**config.mk**
```make
export PLATFORM = ihp-sg13g2
export DESIGN_NAME = mux4_scan_sequencer
export DESIGN_NICKNAME = d
export VERILOG_FILES = /design/src/rtl/mux4_scan_sequencer.sv
export SDC_FILE = /design/constraint.sdc
export NUM_CORES = 1
export LEC_CHECK = 0
export ABC_AREA = 1
export BUFFER_PORTS_ARGS = -buffer_cell sg13g2_buf_2
export CAP_MARGIN = 10
export CORE_AREA = 20 20 83 86
export CTS_BUF_LIST = sg13g2_buf_8 sg13g2_buf_16
export DETAILED_ROUTE_END_ITERATION = 8
export DIE_AREA = 0 0 103 106
export PLACE_DENSITY = 0.7
export SLEW_MARGIN = 25
export SYNTH_ARGS = -nofsm -noshare
export SYNTH_HDL_FRONTEND = slang
export SYNTH_SLANG_ARGS = --single-unit
```
**constraint.sdc**
```tcl
create_clock -name clk -period 1.4 [get_ports clk]
set_clock_uncertainty 0.1 [all_clocks]
set_input_delay 0.21 -clock clk [delete_from_list [all_inputs] [get_ports clk]]
set_output_delay 0.21 -clock clk [all_outputs]
set_load 0.01 [all_outputs]
```
**src/rtl/mux4_scan_sequencer.sv**
```systemverilog
// mux4_scan_sequencer: round-robin scanner for a 4:1 channel mux.
// Drives the mux select, waits a settle period, captures the mux output,
// and presents it as a tagged sample on a valid/ready interface.
module mux4_scan_sequencer #(
  parameter int WIDTH      = 4,
  parameter int SETTLE_CYC = 2
) (
  input  logic             clk,
  input  logic             rst_n,
  input  logic             en,
  input  logic [3:0]       chan_mask,
  output logic             sel_s0,
  output logic             sel_s1,
  input  logic [WIDTH-1:0] mux_y,
  output logic [WIDTH-1:0] out_data,
  output logic [1:0]       out_chan,
  output logic             out_valid,
  input  logic             out_ready,
  output logic             frame_done,
  output logic             busy
);

  typedef enum logic [1:0] {
    IDLE   = 2'd0,
    SETTLE = 2'd1,
    WAIT   = 2'd2
  } state_t;

  // Counter start value: capture happens when the counter reaches zero,
  // so loading SETTLE_CYC-1 gives SETTLE_CYC cycles of stable select.
  localparam logic [3:0] CNT_LOAD = 4'(SETTLE_CYC - 1);

  state_t           state, state_nxt;
  logic [1:0]       sel, sel_nxt;
  logic [3:0]       cnt, cnt_nxt;
  logic [WIDTH-1:0] data_nxt;
  logic [1:0]       chan_nxt;
  logic             valid_nxt;
  logic             frame_nxt;

  // Lowest-numbered enabled channel (0 when the mask is empty).
  function automatic logic [1:0] lowest_set(input logic [3:0] m);
    lowest_set = 2'd0;
    for (int i = 3; i >= 0; i--) begin
      if (m[i]) lowest_set = 2'(i);
    end
  endfunction

  // Highest-numbered enabled channel; marks the end of a scan frame.
  function automatic logic [1:0] highest_set(input logic [3:0] m);
    highest_set = 2'd0;
    for (int i = 0; i < 4; i++) begin
      if (m[i]) highest_set = 2'(i);
    end
  endfunction

  // Next enabled channel strictly above cur, wrapping to the lowest one.
  function automatic logic [1:0] next_set(input logic [3:0] m, input logic [1:0] cur);
    logic [3:0] above;
    above = m & (4'b1110 << cur);
    next_set = (above != 4'd0) ? lowest_set(above) : lowest_set(m);
  endfunction

  // Next-state and next-register-value logic for the scan FSM.
  always_comb begin
    // NOTE: every signal written here gets a default first, so no path
    // leaves it unassigned and no latch is inferred.
    state_nxt = state;
    sel_nxt   = sel;
    cnt_nxt   = cnt;
    data_nxt  = out_data;
    chan_nxt  = out_chan;
    valid_nxt = out_valid;
    frame_nxt = 1'b0;
    unique case (state)
      IDLE: begin
        if (en && (chan_mask != 4'd0)) begin
          sel_nxt   = lowest_set(chan_mask);
          cnt_nxt   = CNT_LOAD;
          state_nxt = SETTLE;
        end
      end
      SETTLE: begin
        // en is deliberately ignored: a started sample always completes.
        if (cnt == 4'd0) begin
          data_nxt  = mux_y;
          chan_nxt  = sel;
          valid_nxt = 1'b1;
          state_nxt = WAIT;
        end else begin
          cnt_nxt = cnt - 4'd1;
        end
      end
      WAIT: begin
        if (out_valid && out_ready) begin
          valid_nxt = 1'b0;
          // Frame ends when the accepted channel is at or past the top
          // enabled channel of the mask seen on this very edge.
          frame_nxt = (chan_mask != 4'd0) && (sel >= highest_set(chan_mask));
          if (en && (chan_mask != 4'd0)) begin
            sel_nxt   = next_set(chan_mask, sel);
            cnt_nxt   = CNT_LOAD;
            state_nxt = SETTLE;
          end else begin
            state_nxt = IDLE;
          end
        end
      end
      default: state_nxt = IDLE;
    endcase
  end

  // State and datapath registers with synchronous active-low reset.
  always_ff @(posedge clk) begin
    // NOTE: sequential state uses non-blocking assignments so every
    // register samples the pre-edge values regardless of statement order.
    if (!rst_n) begin
      state      <= IDLE;
      sel        <= 2'd0;
      cnt        <= 4'd0;
      out_data   <= '0;
      out_chan   <= 2'd0;
      out_valid  <= 1'b0;
      frame_done <= 1'b0;
    end else begin
      state      <= state_nxt;
      sel        <= sel_nxt;
      cnt        <= cnt_nxt;
      out_data   <= data_nxt;
      out_chan   <= chan_nxt;
      out_valid  <= valid_nxt;
      frame_done <= frame_nxt;
    end
  end

  assign sel_s1 = sel[1];
  assign sel_s0 = sel[0];
  assign busy   = (state != IDLE);

endmodule

```
**ihp-sg13g2_excerpts/config.mk**
```make
# Excerpt of ihp-sg13g2/config.mk
# The design's config.mk overrides what is set with ?=.
export DONT_USE_CELLS += \
sg13g2_lgcp_1 \
sg13g2_sighold \
sg13g2_slgcp_1 \
sg13g2_dfrbp_2
export IO_PLACER_V ?= Metal2
export IO_PLACER_H ?= Metal3
export MIN_ROUTING_LAYER    ?= Metal2
export MAX_ROUTING_LAYER    ?= Metal5
```
**ihp-sg13g2_excerpts/tech.lef**
```lef
# Excerpt of ihp-sg13g2/lef/sg13g2_tech.lef
LAYER Metal2
  TYPE ROUTING ;
  DIRECTION VERTICAL ;
  PITCH 0.48 ;
  WIDTH 0.20 ;
END Metal2
LAYER Metal3
  TYPE ROUTING ;
  DIRECTION HORIZONTAL ;
  PITCH 0.42 ;
  WIDTH 0.20 ;
END Metal3
LAYER Metal4
  TYPE ROUTING ;
  DIRECTION VERTICAL ;
  PITCH 0.48 ;
  WIDTH 0.20 ;
END Metal4
LAYER Metal5
  TYPE ROUTING ;
  DIRECTION HORIZONTAL ;
  PITCH 0.42 ;
  WIDTH 0.20 ;
END Metal5
# Excerpt of ihp-sg13g2/lef/sg13g2_stdcell.lef
SITE CoreSite
  CLASS CORE ;
  SIZE 0.48 BY 3.78 ;
END CoreSite
```
**ihp-sg13g2_excerpts/setRC.tcl**
```tcl
# Excerpt of ihp-sg13g2/setRC.tcl
# kohm/um and pF/um, for estimates until the routed wires are extracted.
set_layer_rc -layer Metal2 -resistance 2.53519E-03 -capacitance 1.69121E-04
set_layer_rc -layer Metal3 -resistance 1.54329E-03 -capacitance 1.82832E-04
set_layer_rc -layer Metal4 -resistance 6.31424E-04 -capacitance 1.66454E-04
set_layer_rc -layer Metal5 -resistance 6.84051E-04 -capacitance 8.57431E-05
set_wire_rc -signal -resistance 2.07259E-03 -capacitance 1.73072E-04
set_wire_rc -clock -resistance 2.48603E-03 -capacitance 1.44812E-04
```
**ihp-sg13g2_excerpts/cells.lib**
```liberty
/* An excerpt, not the whole library; the values are those that the flow read. It holds, for a
   selection of cell families, the type with the most instances after synthesis (run 1). It also
   covers part of the worst setup path after synthesis (run 1). Some of that path's arcs have their
   delay table, in full. Everything else is left out. */
/* ihp-sg13g2/lib/sg13g2_stdcell_typ_1p20V_25C.lib */
library (sg13g2_stdcell_typ_1p20V_25C) {
  delay_model : table_lookup;
  capacitive_load_unit (1,pf);
  leakage_power_unit : "1pW";
  time_unit : "1ns";
  voltage_unit : "1V";
  nom_temperature : 25;
  nom_voltage : 1.2;
  operating_conditions (sg13g2_stdcell_typ_1p20V_25C) {
    process : 1;
    temperature : 25;
    voltage : 1.2;
  }
  lu_table_template (TIMING_DELAY_7x7ds1) {
    variable_1 : input_net_transition;
    variable_2 : total_output_net_capacitance;
  }
  cell (sg13g2_a21oi_1) {
    area : 9.072;
    cell_leakage_power : 114.477;
    pin (Y) {
      direction : "output";
      function : "!((A1*A2)+B1)";
      max_capacitance : 0.3;
    }
    pin (A1) {
      direction : "input";
      capacitance : 0.00301392;
    }
    pin (A2) {
      direction : "input";
      capacitance : 0.00304949;
    }
    pin (B1) {
      direction : "input";
      capacitance : 0.00287829;
    }
  }
  cell (sg13g2_dfrbpq_1) {
    area : 48.9888;
    cell_leakage_power : 510.516;
    pin (Q) {
      direction : "output";
      function : "IQ";
      max_capacitance : 0.3;
      timing () {
        related_pin : "CLK";
        timing_sense : non_unate;
        timing_type : rising_edge;
        cell_rise (TIMING_DELAY_7x7ds1) {
          index_1 ("0.0186, 0.0966, 0.174, 0.3294, 0.6408, 1.263, 2.5074");
          index_2 ("0.001, 0.0234, 0.039, 0.0648, 0.108, 0.18, 0.3");
          values ( \
            "0.156312, 0.221556, 0.264872, 0.336742, 0.456284, 0.655461, 0.98727", \
            "0.193883, 0.259702, 0.303134, 0.374646, 0.494267, 0.693571, 1.02603", \
            "0.219552, 0.28525, 0.328671, 0.400172, 0.519756, 0.718981, 1.05283", \
            "0.258003, 0.323679, 0.367198, 0.438686, 0.558207, 0.75734, 1.0894", \
            "0.313349, 0.378983, 0.422406, 0.494019, 0.613563, 0.812697, 1.14462", \
            "0.389671, 0.455303, 0.498808, 0.570266, 0.689911, 0.889149, 1.22102", \
            "0.492522, 0.55849, 0.601935, 0.673454, 0.793027, 0.992345, 1.32417" \
          );
        }
      }
    }
    pin (CLK) {
      direction : "input";
      capacitance : 0.00276968;
    }
    pin (D) {
      direction : "input";
      capacitance : 0.00141962;
    }
    pin (RESET_B) {
      direction : "input";
      capacitance : 0.00508666;
    }
    ff (IQ,IQN) {
      clear : "RESET_B'";
      clocked_on : "CLK";
      next_state : "D";
    }
  }
  cell (sg13g2_inv_1) {
    area : 5.4432;
    cell_leakage_power : 63.0032;
    pin (Y) {
      direction : "output";
      function : "!(A)";
      max_capacitance : 0.3;
    }
    pin (A) {
      direction : "input";
      capacitance : 0.00286745;
    }
  }
  cell (sg13g2_nand2_1) {
    area : 7.2576;
    cell_leakage_power : 81.2456;
    pin (Y) {
      direction : "output";
      function : "!(A*B)";
      max_capacitance : 0.3;
    }
    pin (A) {
      direction : "input";
      capacitance : 0.00288593;
    }
    pin (B) {
      direction : "input";
      capacitance : 0.00297812;
    }
  }
  cell (sg13g2_nor2_2) {
    area : 10.8864;
    pin (Y) {
      direction : "output";
      function : "!(A+B)";
      max_capacitance : 0.3;
      timing () {
        related_pin : "B";
        timing_sense : negative_unate;
        timing_type : combinational;
        cell_rise (TIMING_DELAY_7x7ds1) {
          index_1 ("0.0186, 0.0966, 0.174, 0.3294, 0.6408, 1.263, 2.5074");
          index_2 ("0.001, 0.0234, 0.039, 0.0648, 0.108, 0.18, 0.3");
          values ( \
            "0.0310609, 0.0993172, 0.144975, 0.219761, 0.344584, 0.552478, 0.899323", \
            "0.0515849, 0.133242, 0.179925, 0.255235, 0.380412, 0.588677, 0.935714", \
            "0.062146, 0.161613, 0.212425, 0.289809, 0.415365, 0.623506, 0.970105", \
            "0.0767924, 0.204997, 0.266687, 0.354271, 0.486423, 0.696637, 1.04305", \
            "0.0960221, 0.26652, 0.346924, 0.456857, 0.612191, 0.839146, 1.19266", \
            "0.121341, 0.34647, 0.454533, 0.599503, 0.797765, 1.07213, 1.46405", \
            "0.153764, 0.45101, 0.594452, 0.790402, 1.05603, 1.41106, 1.90204" \
          );
        }
      }
    }
    pin (A) {
      direction : "input";
      capacitance : 0.00580332;
    }
    pin (B) {
      direction : "input";
      capacitance : 0.00560432;
    }
  }
}
```
# Word level (Yosys, flattened, before mapping)
# Cells that the tools add are included.
# word_totals
out_inout_bits	11
in_bits	12
word_cells	65
latchBits	0
reg_bits	16
romBits	0
ramBits	0
memories	0
# classes
mux	30
n_lt_le_gt_ge	1
multipliers	0
addsub	1
div	0
n_eq_ne	7
bitwise_logic	1
reduce_logical	17
n_shift	1
# ops
cell	n
$mux W2	19
$mux W4	3
$pmux W4 S3	1
$reduce_and A3 Y1	4
$ne A2 B2 Y1 const B	5
$reduce_bool A4 Y1	2
$pmux W2 S3	1
$reduce_bool A2 Y1	3
$and A4 B4 Y4	1
$logic_not A4 Y1	1
$mux W1	4
$pmux W2 S2	1
$reduce_and A4 Y1	1
$shl A4 B2 Y4 const A	1
$sub A4 B1 Y4 const B	1
$logic_and A1 B1 Y1	3
$reduce_bool A3 Y1	1
$eq A2 B1 Y1 const B	1
$eq A2 B2 Y1 const B	1
$ge A2 B2 Y1	1
$logic_not A2 Y1	1
$pmux W1 S2	1
$reduce_and A2 Y1	1

# Logic depth before layout (Yosys ltp)
# Gate-level depths: netlist (run 1).
# logic_depth
depth_word	10
mapped_depth	8
ltp_nobuf	8

# Worst setup path after synthesis (run 1)
# Ideal clock, no wire load.
# synth_timing
path_kind	flip-flop to flip-flop
start	reg state[0]
end	reg out_data[1]
setup_time_ps	122
period_less_slack_ps	930
arrival_ps	708
setup_slack_ps	470
path_buffers	2
required_time_ps	1178
path_stages_with_launch	8
path_cell_list	dfrbpq_1 inv_4 nor2_2 nand3_1 buf_4 buf_8 o21ai_1 a21oi_1
# synth_via
elab_chain_len	2
# synth_lines
element	line	source
start: declaration	33	state_t state, state_nxt;
start signal: assignment	126	state <= state_nxt;
$eq A2 B1 Y1	75	unique case (state)
$reduce_and A2 Y1 (no source line)	n/a	
end signal: assignment	129	out_data <= data_nxt;
end: declaration	15	output logic [WIDTH-1:0] out_data,
# Every way passes these cells.
# A chain may end at the register's enable or synchronous reset.

# Worst setup path in the final report (run 1)
# layout_timing
start	reg cnt[0]
end	reg out_data[3]
# layout_via
elab_chain_len	2
# layout_lines
element	line	source
start: declaration	35	logic [3:0] cnt, cnt_nxt;
start signal: assignment	128	cnt <= cnt_nxt;
$logic_not A4 Y1	85	if (cnt == 4'd0) begin
$reduce_and A2 Y1 (no source line)	n/a	
# Every way passes these cells.

# Use of the excerpt's cells after synthesis (run 1)
# synth_cells_by_type
cell_type	n	total_area_um2
dfrbpq_1	16	783.8
nand2_1	16	116.1
a21oi_1	15	136.1
inv_1	15	81.6
nor2_2	1	10.9
other types (15)	48	446.3
all cells	111	1574.9

# Cell delays on the worst setup path before layout (run 1)
# Ideal clock, no wire load.
# synth_path_start
path_kind	flip-flop to flip-flop
launch_clock_arrival_ns	0.0000
# synth_arcs
cell_type	arc	edge_in_out	input_slew_ns	load_pF	cell_delay_ns
dfrbpq_1	CLK to Q	rise to rise	0.0000	0.0174	0.1950
inv_4	A to Y	rise to fall	0.0800	0.0083	0.0349
nor2_2	B to Y	fall to rise	0.0230	0.0185	0.0861
nand3_1	C to Y	rise to fall	0.0945	0.0036	0.0982
buf_4	A to X	fall to fall	0.0695	0.0210	0.1009
buf_8	A to X	fall to fall	0.0325	0.0304	0.0801
o21ai_1	A2 to Y	fall to rise	0.0274	0.0030	0.0756
a21oi_1	B1 to Y	rise to fall	0.0672	0.0014	0.0371
# synth_capture
arrival_ns	0.7078
required_time_ns	1.1782
setup_slack_ns	0.4704

==> impl_metrics.yaml, run 1 <==
run_status:
  status: "finished, final reports clean"
pwr:
  powerDensity_nw_per_um2: 645
  total_power_mw: 1.29
  irDropWorstVdd_mv: 5.07
  p_leak_nw: 118
sta:
  setup_violations: 0
  min_period_over_period: 0.804
  drv_slew: 0
  maxSlewHeadroom: 0.926
  drv_fanout: 0
  tightest_slew_ns: 0.186
  max_freq_mhz: 889
  rsz0062_at_grt: "false"
  finalHoldViolCount: 0
  min_period_ns: 1.13
  setup_tns_ns: 0
setup_path:
  r2r_cells: 5
  crit_arrival_ns: 1.03
  r2r_setup_slack_ns: 0.27
  worstPathRequired_ns: 1.31
  worst_setup_path_end_kind: "flip-flop"
  cp_max_fo: 8
  crit_type: "flip-flop to flip-flop"
  crit_path_start_kind: "flip-flop"
worst_hold_path:
  holdPathStages: 2
  hp-class: "primary input to flip-flop"
detailed_routing:
  drt-metal2-wl_um: 1490
  vias: 766
  wl_metal3_um: 1220
  wire_per_inst_um: 18.0
  vias_per_cell: 4.94
  drtIter0Drc: 45
  dr_wl_metal4_um: 71
  finalWirelength_um: 2790
  drc_errors: 0
  ant_nets: 0
  dr.pass1.iters: 4
clock_network:
  cts.sinks: 16
  cts_setup_buffers: 0
  cts-buffers-inserted: 5
  htreeDepth: 2
  root_buffer: "buf_8"
  hold_buffers: 0
  cts_repair_resize_count: 0
  clk_latency_ns: 0.14
  cts_buffer_depth: 2
  cts_tree: "built"
  clk_pin_slew_ns: 0.02
logic_synthesis:
  ys_seq_area_frac: 0.498
  synth-seq-cells: 16
  ys.flop_type: "dfrbpq_1"
  syn_area_um2: 1570
  synth_area_leaders: "dfrbpq_1, a21oi_1, nand2_1, o21ai_1, inv_1"
  yosys.cell_types.count: 20
  syn_area_per_cell_um2: 14.2
  netlist_instances: 111
  ys_top_cells_by_count: "dfrbpq_1, nand2_1, a21oi_1, inv_1"
  ys_warn_count: 1
  yosysTopAreaCell: "dfrbpq_1"
  netlist.area_leader.share: 0.498
finish:
  syn2layout_area_growth_pct: 26.5
  drive_gt1_frac: 0.206
  diodes: 0
  nets: 169
place:
  port_buffers: 22
  dp_hpwl_um: 2370
  gp_congestion: 0.495
grt:
  antenna_found_initial: 0
  grt_pass1_vias: 768
  grt_pass1_wl_um: 4530
  gr-total-overflow: 0
  track_usage: 0.0401
  grt_max_degree: 9
die:
  taps: 0
  num_rows: 16
  die_h_um: 106
  io_pins: 23
  coreArea_um2: 3770
  die_width_um: 103
  die_area_um2: 10900
  start_util: 0.417
flow_run:
  maxCapViolCount: 0
## per-layer routing
metal / global-route usage / share of wire / vias to the layer above
Metal5: 0 / 0 / -
Metal4: 0 / 0.025 / 0
Metal3: 0.0645 / 0.44 / 12
Metal2: 0.101 / 0.54 / 313
Metal1: - / - / 441
## sequential cells by signal, summed over array words and instances (netlist names)
register / count
out_data: 4
cnt: 4
out_valid: 1
state: 2
out_chan: 2
sel: 2
frame_done: 1
## critical path: stages, from the launching register on
cell and delay (ns):
dfrbpq_1 0.21, nor3_2 0.16, nand3_1 0.18, buf_1 0.17, buf_1 0.10, a21oi_1 0.07
## cell usage in the layout (no fill, tap or decap), drive strengths merged
master  Yosys  layout
nand2b      3       3
a21oi      15      15
tiehi       1      16
nor2       12      12
nor2b       6       6
inv        16      16
nand2      18      18
dfrbpq     16      16
o21ai      11      11
nor4        1       1
nand3       5       5
nor3        2       2
and2        2       2
buf         3      32
## power breakdown
part | switching, mW | internal (mW) | total, mW
Combinational | 0.107 | 0.0818 | 0.189
Sequential | 0.0249 | 0.689 | 0.714
Clock | 0.120 | 0.262 | 0.382
Total | 0.252 | 1.03 | 1.29
## worst paths after layout
kind         startpoint     endpoint
max reg2reg      cnt[0]  out_data[3]
max              cnt[0]  out_data[3]
min               rst_n       sel[1]
min reg2reg      cnt[3]       cnt[3]
## cells by family (layout without fill, tap and decap cells)
group | Yosys count | after routing | synth area share
other cells | 1 | 16 | 0.00461
flops | 16 | 16 | 0.498
buf+inv | 19 | 48 | 0.0876
simple gates | 49 | 49 | 0.260
compound gates | 26 | 26 | 0.150
## per-stage QoR
stage	utilization	instance area (um^2)	hold WS [ns]	instances	setup WS (ns)
2_1_floorplan	-	1680	0.148	126	0.470
3_3_place_gp	0.497	1870	0.161	150	0.322
3_5_place_dp	0.497	1870	0.167	150	0.266
4_1_cts	0.528	1990	0.150	155	0.255
5_1_grt	0.528	1990	0.166	155	0.171
6_report	0.528	1990	0.153	155	0.275
## layout make-up
| class | count | area, um^2 |
|---|---|---|
| clock buffers | 5 | 118 |
| inverters | 16 | 92.5 |
| multi-input cells | 75 | 646 |
| fillers | 234 | 1780 |
| flip-flops and latches | 16 | 784 |
| repair buffers | 27 | 236 |
| tie cells | 16 | 116 |
No activity file was read; power rests on OpenSTA's default activity.
==> run 2, diff against run 1 <==
- PLACE_DENSITY: 0.7 -> 0.73
- clock period: 1.4 -> 1 ns (I/O delays scaled with it)
==> run 2 against run 1 <==
  * Count of clock-buffer cells in the layout is the same
  * Critical endpoint is now out_data[1]
  * Sequential power grew 40%
  * Non-clock buffer count grew 7
  * Combinational power grew 57%
  * Via count grew 2.7%
  * Register-to-register slack lost 0.23 ns
  * Hold slack lost 0.036 ns
  * Design area grew 4.8%
  * Sequential cell count is the same
  * Wire length grew 8.4%
  * Setup slack lost 0.23 ns
  * Sequential share of layout area shrank 1.6 points
==> impl_metrics.yaml, run 2 (synthesis results as in run 1) <==
run_status:
  status: "finished, final reports clean"
finish:
  syn2layout_area_growth_pct: 32.6
  seq_area_um2: 789
  final_common_cell: "buf_2"
  nets: 176
  multiInputGateArea_um2: 684
  top_regs: "cnt (4), out_data (4)"
  nFillCells: 217
  mostFrequentLayoutCells: "buf_2, tiehi, inv_1, a21oi_1, dfrbpq_1"
  fin_util: 0.553
  diodes: 0
  drive_gt1_frac: 0.272
  final_cell_area_um2: 2090
clock_network:
  clk_pin_slew_ns: 0.02
  cts_buffer_depth: 2
  root_buffer: "buf_8"
  hold_buffers: 0
  cts_tree: "built"
  cts.sinks: 16
  clk_latency_ns: 0.14
  htreeDepth: 2
  cts-buffers-inserted: 5
place:
  gp_congestion: 0.505
  placed_cell_area_um2: 1900
  port_buffers: 22
  dp_hpwl_um: 2320
setup_path:
  crit_path_start_kind: "flip-flop"
  crit_arrival_ns: 0.87
  crit_type: "flip-flop to flip-flop"
  crit_path_top_delay_cell: "dfrbpq_2"
  r2r_end: "out_data[1]"
  worst_setup_path_end_kind: "flip-flop"
  r2r_setup_slack_ns: 0.05
  worstPathRequired_ns: 0.92
  cp_max_fo: 8
  r2r_cells: 6
  slowest_delay_ns: 0.21
  r2r-start: "state[0]"
  cp_cell_sequence: "inv_4 > nor2_2 > nand3_1 > buf_2 > o21ai_1 > a21oi_1"
worst_hold_path:
  holdPathStages: 3
  worstHoldStart: "mux_y[3]"
  hp-class: "primary input to flip-flop"
  whs_endpoint: "out_data[3]"
detailed_routing:
  drc_errors: 0
  finalWirelength_um: 3020
  ant_nets: 0
  wire_per_inst_um: 18.6
  vias_per_cell: 4.86
  drtIter0Drc: 19
  vias: 787
  dr.pass1.iters: 3
grt:
  gr-total-overflow: 0
  grt_max_degree: 9
  grt_pass1_vias: 771
  antenna_found_initial: 0
  grt_pass1_wl_um: 4690
  track_usage: 0.0415
pwr:
  swShare: 0.201
  p_int_mw: 1.47
  combPwrFrac: 0.161
  switchingPower_uw: 370
  seqPwrFrac: 0.547
  p_leak_nw: 117
  powerDensity_nw_per_um2: 880
  irDropWorstVdd_mv: 6.51
  pwr-share-clk: 0.292
sta:
  setup_violations: 0
  drv_slew: 0
  maxSlewHeadroom: 0.947
  drv_fanout: 0
  rsz0062_at_grt: "true"
  min_period_ns: 0.955
  tightest_slew_ns: 0.134
  finalHoldViolCount: 0
  max_freq_mhz: 1050
  min_period_over_period: 0.955
die:
  taps: 0
  start_util: 0.417
  coreArea_um2: 3770
  io_pins: 23
  die_area_um2: 10900
  num_rows: 16
  die_h_um: 106
  die_width_um: 103
flow_run:
  maxCapViolCount: 0
-- run 2: cell types whose count changed in the layout (fill, tap and decap cells not counted), sizes merged --
cell	previous run	this run
buf	32	39
-- run 2: what timing repair did --
item / 4_1_cts / 5_1_grt
setup buffers: 0 / 4
resized for setup: 2 / 10
pin swaps: 1 / 5
endpoints found under the setup margin: 3 / 13
-- run 2: worst max-delay path by stage --
stage / end / from / cells past startpoint
finish: out_data[1] / state[0] / 6
floorplan: out_data[1] / state[0] / 7
detailed placement: out_data[2] / state[0] / 6
global placement: cnt[1] / cnt[1] / 7
global route: out_data[1] / state[0] / 6
CTS: cnt[1] / cnt[1] / 7
-- run 2: cell type report --
cell class	count	share of cell area
Clock buffer	5	0.0565
Inverter	16	0.0443
Multi-Input combinational cell	75	0.328
Sequential cell	16	0.378
Tie cell	16	0.0556
Timing Repair Buffer	34	0.138
-- run 2: per-stage QoR --
step	TNS (ns)	hold slack [ns]	total power, mW	setup slack [ns]	instances
after floorplan	0	0.136	1.19	0.0704	126
after global placement	0	0.162	1.27	0.0123	153
after detailed placement	0	0.171	1.28	0.00626	153
after CTS	0	0.112	1.83	0.00471	158
after global routing	-0.123	0.116	1.92	-0.0333	162
final	0	0.117	1.84	0.0455	162
-- run 2: worst max-delay path: cells and delay by family (launching register included) --
kind,cells,cell delay (ns)
buffers and inverters,2,0.18
DFF,1,0.21
AOI/OAI and AO/OA,2,0.16
and+or+nand+nor,2,0.19
-- run 2: metal layers --
layer | routed length [um] | global-route usage | share of wire
Metal2 | 1820 | 0.119 | 0.60
Metal3 | 1180 | 0.0566 | 0.39
Metal4 | 19 | 0 | 0.0063
Metal5 | 0 | 0 | 0
-- run 2: power groups by stage --
stage	Combinational, mW	Clock, mW	Sequential [mW]
after floorplan	0.177	0	1.01
after global routing	0.338	0.576	1.01
after global placement	0.272	0	1.00
after CTS	0.282	0.548	0.999
after detailed placement	0.278	0	1.00
final	0.296	0.537	1.00
==> run 3, diff against run 2 <==
- RECOVER_POWER: not set -> 100
==> run 3 against run 2 <==
  * Sequential power about the same
  * Non-clock buffer count unchanged
  * Fmax about the same
  * Via count down 0.13%
  * Hold slack about the same
  * Critical endpoint unchanged
  * Global-route usage unchanged
  * Clock power about the same
  * Highest routed layer unchanged
  * Utilization down 0.53 points
  * Die area unchanged
  * Count of clock-buffer cells in the layout unchanged
==> impl_metrics.yaml, run 3 (synthesis results as in run 1) <==
pwr:
  total_power_mw: 1.83
  irDropWorstVdd_mv: 6.51
  swShare: 0.202
  p_int_mw: 1.46
  powerDensity_nw_per_um2: 883
  seqPwrFrac: 0.549
  p_leak_nw: 116
  combPwrFrac: 0.157
  switchingPower_uw: 368
  pwr-share-clk: 0.294
detailed_routing:
  dr.pass1.iters: 3
  ant_nets: 0
  drc_errors: 0
  drtIter0Drc: 27
  wire_per_inst_um: 18.5
  finalWirelength_um: 3000
  vias: 786
  vias_per_cell: 4.85
sta:
  finalHoldViolCount: 0
  maxSlewHeadroom: 0.947
  min_period_over_period: 0.954
  whs_ns: 0.117
  drv_fanout: 0
  rsz0062_at_grt: "true"
  setup_violations: 0
  tightest_slew_ns: 0.134
  drv_slew: 0
  min_period_ns: 0.954
  timing.final.ws_setup_ns: 0.0457
  max_freq_mhz: 1050
run_status:
  status: "finished, final reports clean"
die:
  die_area_um2: 10900
  coreArea_um2: 3770
  start_util: 0.417
  die_width_um: 103
  die_h_um: 106
  taps: 0
  num_rows: 16
  io_pins: 23
place:
  dp_hpwl_um: 2320
  placed_cell_area_um2: 1900
  dp_worst_setup_slack_ns: 0.00626
  port_buffers: 22
  gp_congestion: 0.505
setup_path:
  slowest_delay_ns: 0.21
  crit_arrival_ns: 0.87
  path_buf_inv: 2
  cp.depth: 6
  r2r_setup_slack_ns: 0.05
  critPathTopFamily: "flip-flops"
  crit_path_top_delay_cell: "dfrbpq_2"
  cp_cell_sequence: "inv_4 > nor2_2 > nand3_1 > buf_2 > o21ai_1 > a21oi_1"
  crit_type: "flip-flop to flip-flop"
  worst_setup_path_end_kind: "flip-flop"
  cp_max_fo: 8
  worstPathRequired_ns: 0.92
  crit_path_start_kind: "flip-flop"
  r2r_cells: 6
clock_network:
  cts_buffer_depth: 2
  cts_tree: "built"
  clk_latency_ns: 0.14
  cts.sinks: 16
  root_buffer: "buf_8"
  htreeDepth: 2
  cts-buffers-inserted: 5
  clk_pin_slew_ns: 0.02
worst_hold_path:
  holdPathStages: 3
  hp-class: "primary input to flip-flop"
grt:
  grt_pass1_wl_um: 4690
  grt_pass1_vias: 771
  track_usage: 0.0415
  gr-total-overflow: 0
  antenna_found_initial: 0
  grt_max_degree: 9
finish:
  nFillCells: 225
  fin_util: 0.548
  drive_gt1_frac: 0.204
  top_regs: "cnt (4), out_data (4)"
  syn2layout_area_growth_pct: 31.3
  mostFrequentLayoutCells: "buf_1, tiehi, inv_1, a21oi_1, dfrbpq_1"
  final_cell_area_um2: 2070
  nets: 176
  final_common_cell: "buf_1"
  diodes: 0
flow_run:
  maxCapViolCount: 0
## run 3: cell types whose count changed in the layout (fill, tap and decap cells not counted)
cell | previous run | this run
buf_2 | 23 | 12
buf_1 | 11 | 22
## run 3: path summary, 6_finish.rpt
path,start,to
hold reg to reg,cnt[3],cnt[3]
setup reg to reg,state[0],out_data[1]
hold / removal,mux_y[3],out_data[3]
setup / recovery,state[0],out_data[1]
## run 3: area by class of cell
| class | instances | area, um^2 | share of cell area |
|---|---|---|---|
| inverter | 16 | 92.5 | 0.0447 |
| timing repair buffer | 34 | 269 | 0.130 |
| multi-input combinational | 75 | 684 | 0.331 |
| tie | 16 | 116 | 0.0561 |
| clock buffer | 5 | 118 | 0.0570 |
| sequential | 16 | 789 | 0.382 |
## run 3: through the flow
stage | TNS [ns] | instances
CTS | 0 | 158
floorplan | 0 | 126
detailed placement | 0 | 153
finish | 0 | 162
global placement | 0 | 153
global route | -0.120 | 162
## run 3: power by group through the flow
stage / registers (mW) / clock network, mW / logic [mW]
after floorplan: 1.01 / 0 / 0.177
after global placement: 1.00 / 0 / 0.272
after detailed placement: 1.00 / 0 / 0.278
after CTS: 0.999 / 0.548 / 0.282
after global routing: 1.01 / 0.576 / 0.328
final: 1.00 / 0.537 / 0.286
## run 3: per-layer routing
layer	share of wire	GRT usage	routed length (um)	up-vias
Metal4	0.0063	0	19	0
Metal3	0.39	0.0566	1180	4
Metal5	0	0	0	-
Metal2	0.60	0.119	1800	329
Metal1	-	-	-	453
## run 3: worst min-delay path, delay by kind of cell
family	cells	cell delay, ns
AO/OA/AOI/OAI	2	0.12
buffers and inverters	1	0.06
## run 3: timing repair
action                                  in CTS  in global routing
hold buffers                                 0                  0
gates resized for setup                      2                 10
pin swaps                                    1                  5
setup buffers                                0                  4
endpoints found under the setup margin       3                 13
